[src/rtl/ctrl_pkg.sv]
// ctrl_pkg: types and constants shared by the multicycle control FSM and the
// opcode classifier. It holds the state enumeration, the opcode values and
// classes, the alu_op encodings and the registered control-word layout.
// Configuration: defining MULTICYCLE_ILLEGAL_TRAP_EN adds the HALT state.
package ctrl_pkg;

  localparam int unsigned OPC_W   = 7;
  localparam int unsigned ALUOP_W = 3;

  // Opcode values recognised by the decoder.
  localparam logic [OPC_W-1:0] OPC_R      = 7'b0110011;
  localparam logic [OPC_W-1:0] OPC_I      = 7'b0010011;
  localparam logic [OPC_W-1:0] OPC_LOAD   = 7'b0000011;
  localparam logic [OPC_W-1:0] OPC_STORE  = 7'b0100011;
  localparam logic [OPC_W-1:0] OPC_BRANCH = 7'b1100011;

  // ALU operation encodings.
  localparam logic [ALUOP_W-1:0] ALUOP_ADD   = 3'b000;
  localparam logic [ALUOP_W-1:0] ALUOP_SUB   = 3'b001;
  localparam logic [ALUOP_W-1:0] ALUOP_FUNCT = 3'b010;
  localparam logic [ALUOP_W-1:0] ALUOP_IMMF  = 3'b011;

  typedef enum logic [2:0] {
    OPCLS_R       = 3'd0,
    OPCLS_I       = 3'd1,
    OPCLS_LOAD    = 3'd2,
    OPCLS_STORE   = 3'd3,
    OPCLS_BRANCH  = 3'd4,
    OPCLS_ILLEGAL = 3'd5
  } opclass_e;

  typedef enum logic [2:0] {
    ST_IDLE   = 3'd0,
    ST_FETCH  = 3'd1,
    ST_DECODE = 3'd2,
    ST_EXEC   = 3'd3,
    ST_MEM    = 3'd4,
    ST_WB     = 3'd5
`ifdef MULTICYCLE_ILLEGAL_TRAP_EN
    ,
    ST_HALT   = 3'd6
`endif
  } state_e;

  // Registered datapath control word.
  typedef struct packed {
    logic               mem_req;
    logic               mem_rd;
    logic               mem_wr;
    logic               ir_wr;
    logic               pc_wr;
    logic               branch;
    logic               mem_to_reg;
    logic               alu_src;
    logic               reg_wr;
    logic [ALUOP_W-1:0] alu_op;
  } ctrl_t;

  // ALU operation used in EXEC for a given instruction class.
  function automatic logic [ALUOP_W-1:0] alu_op_for(input opclass_e cls);
    logic [ALUOP_W-1:0] op;
    op = ALUOP_ADD;
    case (cls)
      OPCLS_R:      op = ALUOP_FUNCT;
      OPCLS_I:      op = ALUOP_IMMF;
      OPCLS_BRANCH: op = ALUOP_SUB;
      default:      op = ALUOP_ADD;
    endcase
    return op;
  endfunction

endpackage

[src/rtl/opcode_classifier.sv]
// opcode_classifier: purely combinational opcode-to-class decoder, shared by
// the multicycle and single-cycle control units.
// Ports:
//   opcode_i   in   instruction opcode field
//   opclass_o  out  instruction class; anything unrecognised is ILLEGAL
module opcode_classifier
  import ctrl_pkg::*;
#(
  parameter int unsigned OPCODELEN = 7
) (
  input  logic [OPCODELEN-1:0] opcode_i,
  output opclass_e             opclass_o
);

  always_comb begin
    opclass_o = OPCLS_ILLEGAL;
    case (opcode_i)
      OPCODELEN'(OPC_R):      opclass_o = OPCLS_R;
      OPCODELEN'(OPC_I):      opclass_o = OPCLS_I;
      OPCODELEN'(OPC_LOAD):   opclass_o = OPCLS_LOAD;
      OPCODELEN'(OPC_STORE):  opclass_o = OPCLS_STORE;
      OPCODELEN'(OPC_BRANCH): opclass_o = OPCLS_BRANCH;
      default:                opclass_o = OPCLS_ILLEGAL;
    endcase
  end

endmodule

[src/rtl/multicycle_ctrl_fsm.sv]
// multicycle_ctrl_fsm: control unit for a multicycle processor. Walks
// FETCH -> DECODE -> EXEC -> (MEM) -> (WB) per instruction and drives
// registered datapath/memory controls from the state and the latched opcode.
// Configuration: define MULTICYCLE_ILLEGAL_TRAP_EN to trap illegal opcodes in
// a HALT state (left only by rst); otherwise they retire as NOPs.
// Ports:
//   clk, rst            clock, synchronous active-high reset
//   opcode              opcode field of the instruction register
//   mem_ready           memory completes the current access this cycle
//   mem_req/mem_rd/mem_wr  memory request and direction strobes
//   ir_wr, pc_wr        instruction register load, PC+4 load
//   branch, mem_to_reg, alu_src, reg_wr, alu_op  datapath controls
//   illegal             one-cycle pulse for an unrecognised opcode
//   instr_cnt           retired-instruction count (wraps)
module multicycle_ctrl_fsm
  import ctrl_pkg::*;
#(
  parameter int unsigned OPCODELEN = 7,
  parameter int unsigned ALUOPLEN  = 3
) (
  input  logic                 clk,
  input  logic                 rst,
  input  logic [OPCODELEN-1:0] opcode,
  input  logic                 mem_ready,
  output logic                 mem_req,
  output logic                 mem_rd,
  output logic                 mem_wr,
  output logic                 ir_wr,
  output logic                 pc_wr,
  output logic                 branch,
  output logic                 mem_to_reg,
  output logic                 alu_src,
  output logic                 reg_wr,
  output logic [ALUOPLEN-1:0]  alu_op,
  output logic                 illegal,
  output logic [15:0]          instr_cnt
);

  localparam int unsigned CNT_W = 16;

  state_e               state_q, state_d;
  logic [OPCODELEN-1:0] opcode_q, opcode_d;
  logic [CNT_W-1:0]     cnt_q, cnt_d;
  ctrl_t                ctrl_q, ctrl_d;
  logic                 illegal_q, illegal_d;
  opclass_e             cls;

  // The opcode input only matters in DECODE; everywhere else the latched copy is used.
  assign opcode_d = (state_q == ST_DECODE) ? opcode : opcode_q;

  opcode_classifier #(
    .OPCODELEN (OPCODELEN)
  ) u_classifier (
    .opcode_i  (opcode_d),
    .opclass_o (cls)
  );

  // Next state, retire counter and illegal pulse.
  always_comb begin
    state_d   = state_q;
    cnt_d     = cnt_q;
    illegal_d = 1'b0;
    case (state_q)
      ST_IDLE: state_d = ST_FETCH;
      ST_FETCH: begin
        if (mem_ready) begin
          state_d = ST_DECODE;
        end
      end
      ST_DECODE: begin
        if (cls == OPCLS_ILLEGAL) begin
          illegal_d = 1'b1;
`ifdef MULTICYCLE_ILLEGAL_TRAP_EN
          state_d   = ST_HALT;
`else
          state_d   = ST_FETCH;
          cnt_d     = cnt_q + CNT_W'(1);
`endif
        end else begin
          state_d = ST_EXEC;
        end
      end
      ST_EXEC: begin
        case (cls)
          OPCLS_R, OPCLS_I:         state_d = ST_WB;
          OPCLS_LOAD, OPCLS_STORE:  state_d = ST_MEM;
          default: begin
            // BRANCH completes here; ILLEGAL never reaches EXEC.
            state_d = ST_FETCH;
            cnt_d   = cnt_q + CNT_W'(1);
          end
        endcase
      end
      ST_MEM: begin
        if (mem_ready) begin
          if (cls == OPCLS_LOAD) begin
            state_d = ST_WB;
          end else begin
            state_d = ST_FETCH;
            cnt_d   = cnt_q + CNT_W'(1);
          end
        end
      end
      ST_WB: begin
        state_d = ST_FETCH;
        cnt_d   = cnt_q + CNT_W'(1);
      end
`ifdef MULTICYCLE_ILLEGAL_TRAP_EN
      ST_HALT: state_d = ST_HALT;
`endif
      default: state_d = ST_IDLE;
    endcase
  end

  // Control word for the state being entered, so the registered outputs line
  // up with the state register without any combinational path from mem_ready.
  always_comb begin
    ctrl_d = '0;
    case (state_d)
      ST_FETCH: begin
        ctrl_d.mem_req = 1'b1;
        ctrl_d.mem_rd  = 1'b1;
      end
      ST_DECODE: begin
        // One-cycle load strobes accompanying the accepted fetch.
        ctrl_d.ir_wr = 1'b1;
        ctrl_d.pc_wr = 1'b1;
      end
      ST_EXEC: begin
        ctrl_d.alu_op  = alu_op_for(cls);
        ctrl_d.alu_src = (cls == OPCLS_I) || (cls == OPCLS_LOAD) || (cls == OPCLS_STORE);
        ctrl_d.branch  = (cls == OPCLS_BRANCH);
      end
      ST_MEM: begin
        ctrl_d.mem_req = 1'b1;
        ctrl_d.mem_rd  = (cls == OPCLS_LOAD);
        ctrl_d.mem_wr  = (cls == OPCLS_STORE);
      end
      ST_WB: begin
        ctrl_d.reg_wr     = 1'b1;
        ctrl_d.mem_to_reg = (cls == OPCLS_LOAD);
      end
      default: ctrl_d = '0;
    endcase
  end

  // State, latched opcode, counter and output registers.
  always_ff @(posedge clk) begin
    if (rst) begin
      state_q   <= ST_IDLE;
      opcode_q  <= '0;
      cnt_q     <= '0;
      ctrl_q    <= '0;
      illegal_q <= 1'b0;
    end else begin
      state_q   <= state_d;
      opcode_q  <= opcode_d;
      cnt_q     <= cnt_d;
      ctrl_q    <= ctrl_d;
      illegal_q <= illegal_d;
    end
  end

  assign mem_req    = ctrl_q.mem_req;
  assign mem_rd     = ctrl_q.mem_rd;
  assign mem_wr     = ctrl_q.mem_wr;
  assign ir_wr      = ctrl_q.ir_wr;
  assign pc_wr      = ctrl_q.pc_wr;
  assign branch     = ctrl_q.branch;
  assign mem_to_reg = ctrl_q.mem_to_reg;
  assign alu_src    = ctrl_q.alu_src;
  assign reg_wr     = ctrl_q.reg_wr;
  assign alu_op     = ALUOPLEN'(ctrl_q.alu_op);
  assign illegal    = illegal_q;
  assign instr_cnt  = cnt_q;

endmodule
[config.mk]
export PLATFORM = ihp-sg13g2
export DESIGN_NAME = multicycle_ctrl_fsm
export DESIGN_NICKNAME = d
export VERILOG_FILES = /design/src/rtl/ctrl_pkg.sv /design/src/rtl/opcode_classifier.sv /design/src/rtl/multicycle_ctrl_fsm.sv
export SDC_FILE = /design/constraint.sdc
export NUM_CORES = 1
export LEC_CHECK = 0
export ABC_AREA = 1
export BUFFER_PORTS_ARGS = -buffer_cell sg13g2_buf_2
export CAP_MARGIN = 5
export CORE_UTILIZATION = 55
export DETAILED_ROUTE_END_ITERATION = 16
export GPL_TIMING_DRIVEN = 0
export PLACE_DENSITY = 0.79
export SLEW_MARGIN = 20
export SYNTH_ARGS = -nofsm -noshare
export SYNTH_HDL_FRONTEND = slang
export SYNTH_SLANG_ARGS = --single-unit
[constraint.sdc]
create_clock -name clk -period 2.1 [get_ports clk]
set_input_delay 0.21 -clock clk [delete_from_list [all_inputs] [get_ports clk]]
set_output_delay 0.21 -clock clk [all_outputs]
set_load 0.02 [all_outputs]
==> results of run 1 <==
## final cells by class
class	instances	area, sq um	area share [%]
clock buffer	9	131	3.06
inverter	24	138	3.23
multi-input combinational	146	1330	31.1
buffer	7	99.8	2.34
timing repair buffer	54	472	11.0
tie	38	276	6.46
sequential	37	1810	42.4
clock inverter	3	16.3	0.382
## stage by stage
| step | area (sq um) | power (mW) |
|---|---|---|
| after floorplan | 3650 | 1.03 |
| after global routing | 4270 | 1.41 |
| after detailed placement | 4030 | 1.05 |
| final | 4270 | 1.37 |
| after CTS | 4200 | 1.38 |
| after global placement | 3980 | 1.05 |
## placed cells by master (no fill, tap or decap), drive strengths merged
cell    instances
buf            70
nand2          48
dfrbpq         37
tiehi          37
nor2           28
inv            27
a21oi          21
o21ai          12
xnor2           7
nand2b          7
nor3            5
nor2b           4
nand4           4
nand3           3
and2            2
xor2            2
and3            1
nand3b          1
nor4            1
tielo           1
## repair_timing
action / in CTS / in global routing
resized for setup: 0 / 5
pin swaps: 1 / 4
setup buffers: 3 / 8
endpoints found under the setup margin: 7 / 10
hold buffers: 0 / 0
## path summary, 6_finish.rpt
path,start,to,slack [ns],cells past startpoint
max,state_q[0],instr_cnt[6],0.15,16
min,rst,mem_req,0.13,2
max reg2reg,state_q[0],instr_cnt[6],0.15,16
min reg2reg,instr_cnt[3],instr_cnt[3],0.29,2
## routing by layer
metal | track usage [%] | wire length (um) | share of wire, % | vias to the layer above
Metal3 | 9.54 | 2240 | 39 | 41
Metal1 | - | - | - | 875
Metal2 | 17.7 | 3330 | 58 | 620
Metal5 | 0 | 0 | 0 | -
Metal4 | 0.188 | 192 | 3.3 | 0
## logic make-up (layout without fill, tap and decap cells)
group / count (synthesis) / in the layout / share of synthesized area (%)
AND/OR/NAND/NOR: 104 / 104 / 25.7
AO/OA/AOI/OAI: 33 / 33 / 9.48
other: 2 / 38 / 0.428
XOR/XNOR: 9 / 9 / 3.86
buffers and inverters: 31 / 97 / 7.02
flip-flops: 37 / 37 / 53.5
## power by group
group          switching [mW]  internal, mW
logic                  0.0469        0.0302
clock network           0.157         0.161
registers             0.00438         0.967
## worst reg2reg max path: cells and delay by family, from the launching register on
kind,cells,stage delay [ns]
AO/OA/AOI/OAI,3,0.30
AND/OR/NAND/NOR,8,0.81
buffers and inverters,5,0.50
flip-flops,1,0.22
==> summary.md, run 1 <==
| Metric | Value |
|---|---|
| Largest area contributor in the netlist | `dfrbpq_1` |
| Synth area leaders | `dfrbpq_1 (54%), nand2_1 (9.2%), nor2_1 (4.9%), a21oi_1 (4.6%), inv_1 (3.5%)` |
| Worst-Skew Late Latency | `0.22 ns` |
| Initial antenna violation count | `0` |
| WL/cell | `18.1 um` |
| Peak VDD IR | `1950 uV` |
| Startpoint Class | `register` |
| RePlAce Congestion | `0.468` |
| Leakage | `118 nW` |
| PortBufs | `37` |
| Max reg flops | `16` |
| CTS tree | `built` |
| WS Path Type | `reg -> reg` |
| Nets@finish | `327` |
| DP HPWL | `4320 um` |
| Period utilisation layout | `92.9%` |
| Critical path's largest stage delay | `0.22 ns` |
| Max H-tree Level | `3` |
| Most used flip-flop cell after synthesis | `dfrbpq_1` |
| Crit path max-delay family | `simple AND/OR/NAND/NOR gates` |
| GRT Overall Usage | `6.61%` |
| Max Clk Rate | `512 MHz` |
| Most frequent CP cell | `nand2_1` |
| Die footprint | `12900 sq um` |
| Clock Sinks | `37` |
| Synth top area share | `53.5%` |
| Count of final hold-check violations | `0` |
| Die width | `113 um` |
| Antenna diodes | `0` |
| I/O pin cnt | `39` |
| Buf/Inv on CP | `5` |
| Most common cell in the netlist | `nand2_1` |
| Iteration-0 DRC Markers | `71` |
| FF+latch count, synth | `37` |
| Yosys warns | `1` |
| Hold WS | `0.134 ns` |
| CP required | `2.19 ns` |
| Cells after synthesis | `216` |
| Placed cell count | `295` |
| Status | `finished, final reports clean` |
| Vias | `1536` |
| Non-filler instance count after layout | `318` |
| Fin. max-slew vios | `0` |
| Drt pass-1 iters | `4` |
| Crit Path Max Fanout | `8` |
| Clock Path Buffers | `2` |
| Max-cap viol count | `0` |
| Tapcells | `0` |
| CP endpoint kind | `register` |
| Most frequent cells after synthesis | `nand2_1 (43), dfrbpq_1 (37), nor2_1 (23), inv_1 (22), a21oi_1 (17)` |
| Pre-CTS setup slack | `-0.00180 ns` |
| Area grow syn2layout | `26.1%` |
| Clk slew on worst S/H paths | `0.04 ns` |
| Worst setup margin | `0.148 ns` |
| Worst Skew | `0.00512 ns` |
| Final Critical Period | `1.95 ns` |
| Endpoints failing setup | `0` |
| Clk root buf | `buf_4` |
| Placeable Area | `5880 sq um` |
| Drt drc | `0` |
| Die height | `113 um` |
| Vias per Instance | `4.83` |
| Max-fanout violation count | `0` |
| Arrival @ worst endpoint | `2.04 ns` |
| Cell Rows | `20` |
| Largest net degree at the start of global routing | `9` |
| Fillcell total | `297` |
| Cell Chain, Critical Path | `nor2_2 -> nand2_2 -> buf_8 -> buf_2 -> o21ai_1 -> nand2_1 -> nor2_2 -> nand4_1 -> nand2_1 -> a21oi_2 -> nand2_2 -> buf_2 -> buf_8 -> buf_4 -> nand2_1 -> a21oi_1` |
| Slew @ Worst Pin | `0.254 ns` |
| Global-route wire length before repair | `8970 um` |
| Initial Utilization | `57.6%` |
| Worst min-delay path class | `in -> reg` |
| Total CTS buffers | `9` |
| Crit-path slowest cell | `dfrbpq_1` |
| Fraction of layout cells with a size suffix above 1 | `22.6%` |
| Pwr/cell area | `320 nW/um^2` |
| Register area share after synthesis | `53.5%` |
| Setup Total Neg Slack | `0 ns` |
| Synth Cell Area | `3390 sq um` |
| Slew HR | `89.9%` |
| WL final | `5770 um` |
| Remaining antenna violation count after routing | `0` |
| Congestion Overflow GR | `0` |
| Vias in the first global route | `1523` |
| Library cells used by synthesis | `28` |
| Avg Inst Size Synth | `15.7 sq um` |
| Final Core Density | `72.7%` |
(Power assumes the default switching activity.)
==> inputs of run 2 (changes only) <==
- ABC_AREA: 1 -> not set
==> run 2 against run 1 <==
  * Die area grew 2.0%
  * First-iteration DRC count grew 34%
  * Clock power is essentially flat
  * Clock-buffer cell count is the same
  * Non-clock buffer count shrank 5
  * Routed wire length grew 4.3%
  * Utilization shrank 1.1 points
  * Via count grew 8.7%
  * Sequential share of layout area shrank 0.14 points
  * Power shrank 1.2%
  * Critical path depth shrank 8
  * Critical endpoint is now mem_wr
==> summary.md, run 2 <==
| Metric | Value |
|---|---|
| Status | `finished, final reports clean` |
| Vias in the first global route | `1727` |
| Startpoint Class | `register` |
| Finished Cell Area | `4290 sq um` |
| FF+latch count, synth | `37` |
| CP required | `2.17 ns` |
| Placeable Area | `5990 sq um` |
| Remaining antenna violation count after routing | `0` |
| Arrival @ worst endpoint | `1.43 ns` |
| Initial Utilization | `58.2%` |
| Die height | `115 um` |
| Drt pass-1 iters | `4` |
| Largest area contributor in the netlist | `dfrbpq_1` |
| WL final | `6020 um` |
| Final Core Density | `71.6%` |
| Clock Sinks | `37` |
| CTS resizes | `0` |
| Most used flip-flop cell after synthesis | `dfrbpq_1` |
| Cell Chain, Critical Path | `buf_2 -> buf_1 -> nor4_2 -> a21o_2 -> buf_8 -> nor2_2 -> or2_1 -> nor4_1` |
| Cells after synthesis | `210` |
| Setup Total Neg Slack | `0 ns` |
| Total CTS buffers | `9` |
| Vias | `1669` |
| Critical path's largest stage delay | `0.20 ns` |
| Final Critical Period | `1.36 ns` |
| Library cells used by synthesis | `33` |
| I/O pin cnt | `39` |
| Clock Path Buffers | `2` |
| Worst min-delay path class | `in -> reg` |
| DP HPWL | `4780 um` |
| Most common cell in the netlist | `dfrbpq_1` |
| Crit path max-delay family | `simple AND/OR/NAND/NOR gates` |
| Fin. max-slew vios | `0` |
| Commonest non-fill, non-tap cell in the layout | `buf_2` |
| GRT Overall Usage | `6.93%` |
| RePlAce Congestion | `0.468` |
| Endpoints failing setup | `0` |
| Worst Skew | `0.00511 ns` |
| Yosys warns | `1` |
| Synth area leaders | `dfrbpq_1 (52%), nor2_1 (5.2%), nand2_1 (3.5%), a21o_1 (3.3%), nand4_1 (3.1%)` |
| Placed cell count | `291` |
| Initial antenna violation count | `0` |
| Max reg flops | `16` |
| Cell Rows | `20` |
| Largest net degree at the start of global routing | `9` |
| Leakage | `123 nW` |
| WS Path Type | `reg -> reg` |
| Non-filler instance count after layout | `303` |
| Max H-tree Level | `3` |
| CP endpoint kind | `register` |
| Slew @ Worst Pin | `0.278 ns` |
| Clk slew on worst S/H paths | `0.04 ns` |
| Period utilisation layout | `64.8%` |
| Avg Inst Size Synth | `16.6 sq um` |
| Synth top area share | `52.0%` |
| Iteration-0 DRC Markers | `95` |
| CTS tree | `built` |
| Peak VDD IR | `3030 uV` |
| WL/cell | `19.9 um` |
| Max-fanout violation count | `0` |
| Commonest non-fill, non-tap cells in the layout | `buf_2 (38), dfrbpq_1 (37), tiehi (37)` |
| Crit Path Max Fanout | `8` |
| Dpl cell area | `4140 sq um` |
| Congestion Overflow GR | `0` |
| Nets@finish | `312` |
| Clk root buf | `buf_4` |
| Antenna diodes | `0` |
| Fraction of layout cells with a size suffix above 1 | `18.2%` |
| Crit-path slowest cell | `nor4_2` |
| Vias per Instance | `5.51` |
| Most frequent cells after synthesis | `dfrbpq_1 (37), nor2_1 (25), nand2_1 (17), a21oi_1 (12), nor3_1 (12)` |
| RSZ-0062 raised after global routing | `false` |
| Buf/Inv on CP | `3` |
| Drt drc | `0` |
| Hold_buf cts | `0` |
| DRT Metal2 WL | `3270 um` |
| Global-route wire length before repair | `10000 um` |
| Count of final hold-check violations | `0` |
| Die footprint | `13100 sq um` |
| Tapcells | `0` |
| Worst-Skew Late Latency | `0.22 ns` |
| Metal3 Routed Length | `2610 um` |
| Pwr/cell area | `315 nW/um^2` |
| Synth Cell Area | `3480 sq um` |
| Slew HR | `88.9%` |
| Max-cap viol count | `0` |
| Max Clk Rate | `735 MHz` |
| Postcts setup bufs | `0` |
| PortBufs | `37` |
| WL Metal4 | `131 um` |
| Register area share after synthesis | `52.0%` |
| Area grow syn2layout | `23.0%` |
| Die width | `115 um` |
| Top layer reached by signal wires | `Metal5` |
-- run 2: changes by cell type after synthesis, sizes merged, moves of 3 or more --
cell / before / now
a21o: 0 / 10
a21oi: 21 / 13
and4: 0 / 4
buf: 7 / 11
inv: 24 / 9
nand2: 48 / 17
nand2b: 7 / 4
nand3: 3 / 11
nand4: 4 / 10
nor3: 5 / 13
nor4: 1 / 10
o21ai: 12 / 5
or2: 0 / 3
-- run 2: routing by layer --
layer   track usage (%)  vias up
Metal1                -      908
Metal3             11.0       35
Metal4           0.0737        3
Metal5                0        -
Metal2             17.4      723
-- run 2: path summary, 6_finish.rpt --
| path | from | endpoint | slack (ns) | cells after the start |
|---|---|---|---|---|
| max | state_q[1] | mem_wr | 0.74 | 8 |
| min | opcode[3] | opcode_q[3] | 0.17 | 3 |
| max reg2reg | state_q[1] | mem_wr | 0.74 | 8 |
| min reg2reg | opcode_q[3] | opcode_q[3] | 0.30 | 2 |
-- run 2: cell type report --
class,instances,area (sq um)
Sequential cell,37,1810
Fill cell,290,1700
Multi-Input combinational cell,151,1510
Timing Repair Buffer,45,394
Tie cell,38,276
Clock buffer,9,131
Buffer,11,98.0
Inverter,9,49.0
Clock inverter,3,16.3
-- run 2: kinds of logic after synthesis --
family                    after synthesis  share of synthesized area (%)
and+or+nand+nor                       112                           30.3
DFF                                    37                           52.0
AOI/OAI and AO/OA                      29                           8.85
buffers and inverters                  20                           4.22
xor gates and xnor gates               10                           4.17
other                                   2                          0.417
-- run 2: tightest hold or removal path, stage by stage --
cell and delay, ns:
buf_2 0.07, nand2_1 0.03, a21oi_1 0.05
-- run 2: report_power, final --
part | switching [mW] | internal (mW)
Sequential | 0.00427 | 0.964
Clock | 0.159 | 0.161
Combinational | 0.0425 | 0.0194
Total | 0.206 | 1.14
-- run 2: per-stage QoR --
stage / total power [mW] / hold slack [ns] / setup slack (ns)
5_1_grt: 1.39 / 0.156 / 0.619
3_5_place_dp: 1.04 / 0.294 / 0.768
6_report: 1.35 / 0.170 / 0.740
4_1_cts: 1.36 / 0.161 / 0.751
2_1_floorplan: 1.02 / 0.276 / 0.911
3_3_place_gp: 1.04 / 0.288 / 0.816
==> inputs of run 3 (changes only) <==
- CORE_ASPECT_RATIO: not set -> 1.75
- CORE_UTILIZATION: 55 -> 50
- PLACE_DENSITY: 0.79 -> 0.75
- clock period: 2.1 -> 1.1 ns (I/O delays scaled with it)
==> run 3 against run 2 <==
  * The flow now finishes with violations (negative setup slack)
  * Maximum frequency up 13%
  * Non-clock buffer count up 43
  * Die area up 8.6%
  * Routed wire length up 34%
  * Power up 100%
  * Utilization up 4.6 points
  * Largest cell class unchanged
  * Highest routed layer unchanged
==> summary.md, run 3 (same netlist as run 2, synthesis figures left out) <==
| Metric | Value |
|---|---|
| Status | `finished with violations` |
| Failing checks | `negative setup slack` |
| Hold WS | `0.0586 ns` |
| DRT Metal2 WL | `4640 um` |
| Period utilisation layout | `109%` |
| Largest net degree at the start of global routing | `9` |
| Remaining antenna violation count after routing | `0` |
| Top layer reached by signal wires | `Metal5` |
| Pre-CTS setup slack | `-0.257 ns` |
| Slew HR | `91.1%` |
| Final Critical Period | `1.20 ns` |
| Die width | `98.1 um` |
| Endpoints failing setup | `23` |
| Vias per Instance | `5.59` |
| Die height | `145 um` |
| GRT Overall Usage | `8.05%` |
| Global-route wire length before repair | `12100 um` |
| Vias | `1958` |
| Tapcells | `0` |
| Congestion Overflow GR | `0` |
| RePlAce Congestion | `0.459` |
| Placed cell count | `291` |
| Crit path max-delay family | `buffers and inverters` |
| Setup Total Neg Slack | `-1.25 ns` |
| Pwr/cell area | `537 nW/um^2` |
| Total CTS buffers | `9` |
| Clk root buf | `buf_4` |
| Non-filler instance count after layout | `350` |
| Clk slew on worst S/H paths | `0.05 ns` |
| WL/cell | `23.0 um` |
| Most frequent CP cell | `buf_8` |
| Nets@finish | `355` |
| Drt pass-1 iters | `4` |
| Metal3 Routed Length | `2430 um` |
| WS Path Type | `reg -> reg` |
| Initial antenna violation count | `0` |
| Vias in the first global route | `1830` |
| Placeable Area | `6600 sq um` |
| Finished Cell Area | `5030 sq um` |
| Max-fanout violation count | `0` |
| CP required | `1.21 ns` |
| Peak VDD IR | `3930 uV` |
| Clock Sinks | `37` |
| Worst min-delay path class | `in -> reg` |
| WL final | `8050 um` |
| I/O pin cnt | `39` |
| Hold_buf cts | `0` |
| Max-cap viol count | `0` |
| Crit Path Max Fanout | `8` |
| Final Core Density | `76.2%` |
| Cell Rows | `28` |
| Worst setup margin | `-0.101 ns` |
| Design Power | `2.70 mW` |
| Initial Utilization | `52.7%` |
| RSZ-0062 raised after global routing | `true` |
| Iteration-0 DRC Markers | `173` |
| Commonest non-fill, non-tap cells in the layout | `buf_1 (46), buf_2 (46), tiehi (37)` |
| Crit-path slowest cell | `dfrbpq_2` |
| Clock Path Buffers | `2` |
| Cell Chain, Critical Path | `buf_8 -> buf_16 -> buf_8 -> buf_1 -> a21oi_2 -> buf_8 -> nand4_1 -> buf_1 -> a21o_1` |
| Max H-tree Level | `3` |
| Fin. max-slew vios | `0` |
| Worst Skew | `0.00898 ns` |
| Arrival @ worst endpoint | `1.32 ns` |
| WL Metal4 | `961 um` |
| Drt drc | `0` |
| Antenna diodes | `0` |
| PortBufs | `37` |
| Dpl cell area | `4160 sq um` |
| CTS tree | `built` |
| Slew @ Worst Pin | `0.223 ns` |
| Max Clk Rate | `833 MHz` |
| DP HPWL | `5290 um` |
| Max reg flops | `16` |
| Leakage | `133 nW` |
| Critical path's largest stage delay | `0.20 ns` |
| Area grow syn2layout | `44.4%` |
| Count of final hold-check violations | `0` |
| Die footprint | `14300 sq um` |
| CP endpoint kind | `register` |
| Fraction of layout cells with a size suffix above 1 | `32.9%` |
| Worst-Skew Late Latency | `0.23 ns` |
| Startpoint Class | `register` |
| Buf/Inv on CP | `6` |
==> run 3: timing repair <==
action	4_1_cts	5_1_grt
setup endpoints to repair	26	25
gates resized for setup	39	23
gates cloned	0	0
setup buffers	37	10
pin swaps	26	29
==> run 3: path summary, 6_finish.rpt <==
path | start | endpoint | slack [ns] | depth (start not counted)
max | state_q[1] | instr_cnt[13] | -0.10 | 9
min reg2reg | opcode_q[6] | opcode_q[6] | 0.31 | 2
min | opcode[1] | opcode_q[1] | 0.06 | 3
max reg2reg | state_q[1] | instr_cnt[13] | -0.10 | 9
==> run 3: layout make-up <==
cell class / instances / area [sq um]
plain buffers: 9 / 87.1
clock buffers: 13 / 160
clock inverters: 3 / 16.3
fillers: 280 / 1570
inverters: 9 / 50.8
multi-input cells: 151 / 1710
flip-flops and latches: 37 / 1830
tie cells: 38 / 276
repair buffers: 90 / 898
==> run 3: worst min-delay path, cell delays in order <==
cell and delay, ns:
buf_2 0.06, nand2_1 0.03, a21oi_1 0.05
==> run 3: metal layers <==
metal,vias to the layer above,track usage (%)
Metal5,-,0
Metal2,851,24.4
Metal3,111,8.65
Metal4,2,1.00
Metal1,994,-
==> run 3: power by group <==
part	internal, mW	total [mW]	switching [mW]
Clock	0.349	0.680	0.332
Combinational	0.0673	0.171	0.103
Sequential	1.84	1.85	0.00755
Total	2.26	2.70	0.443
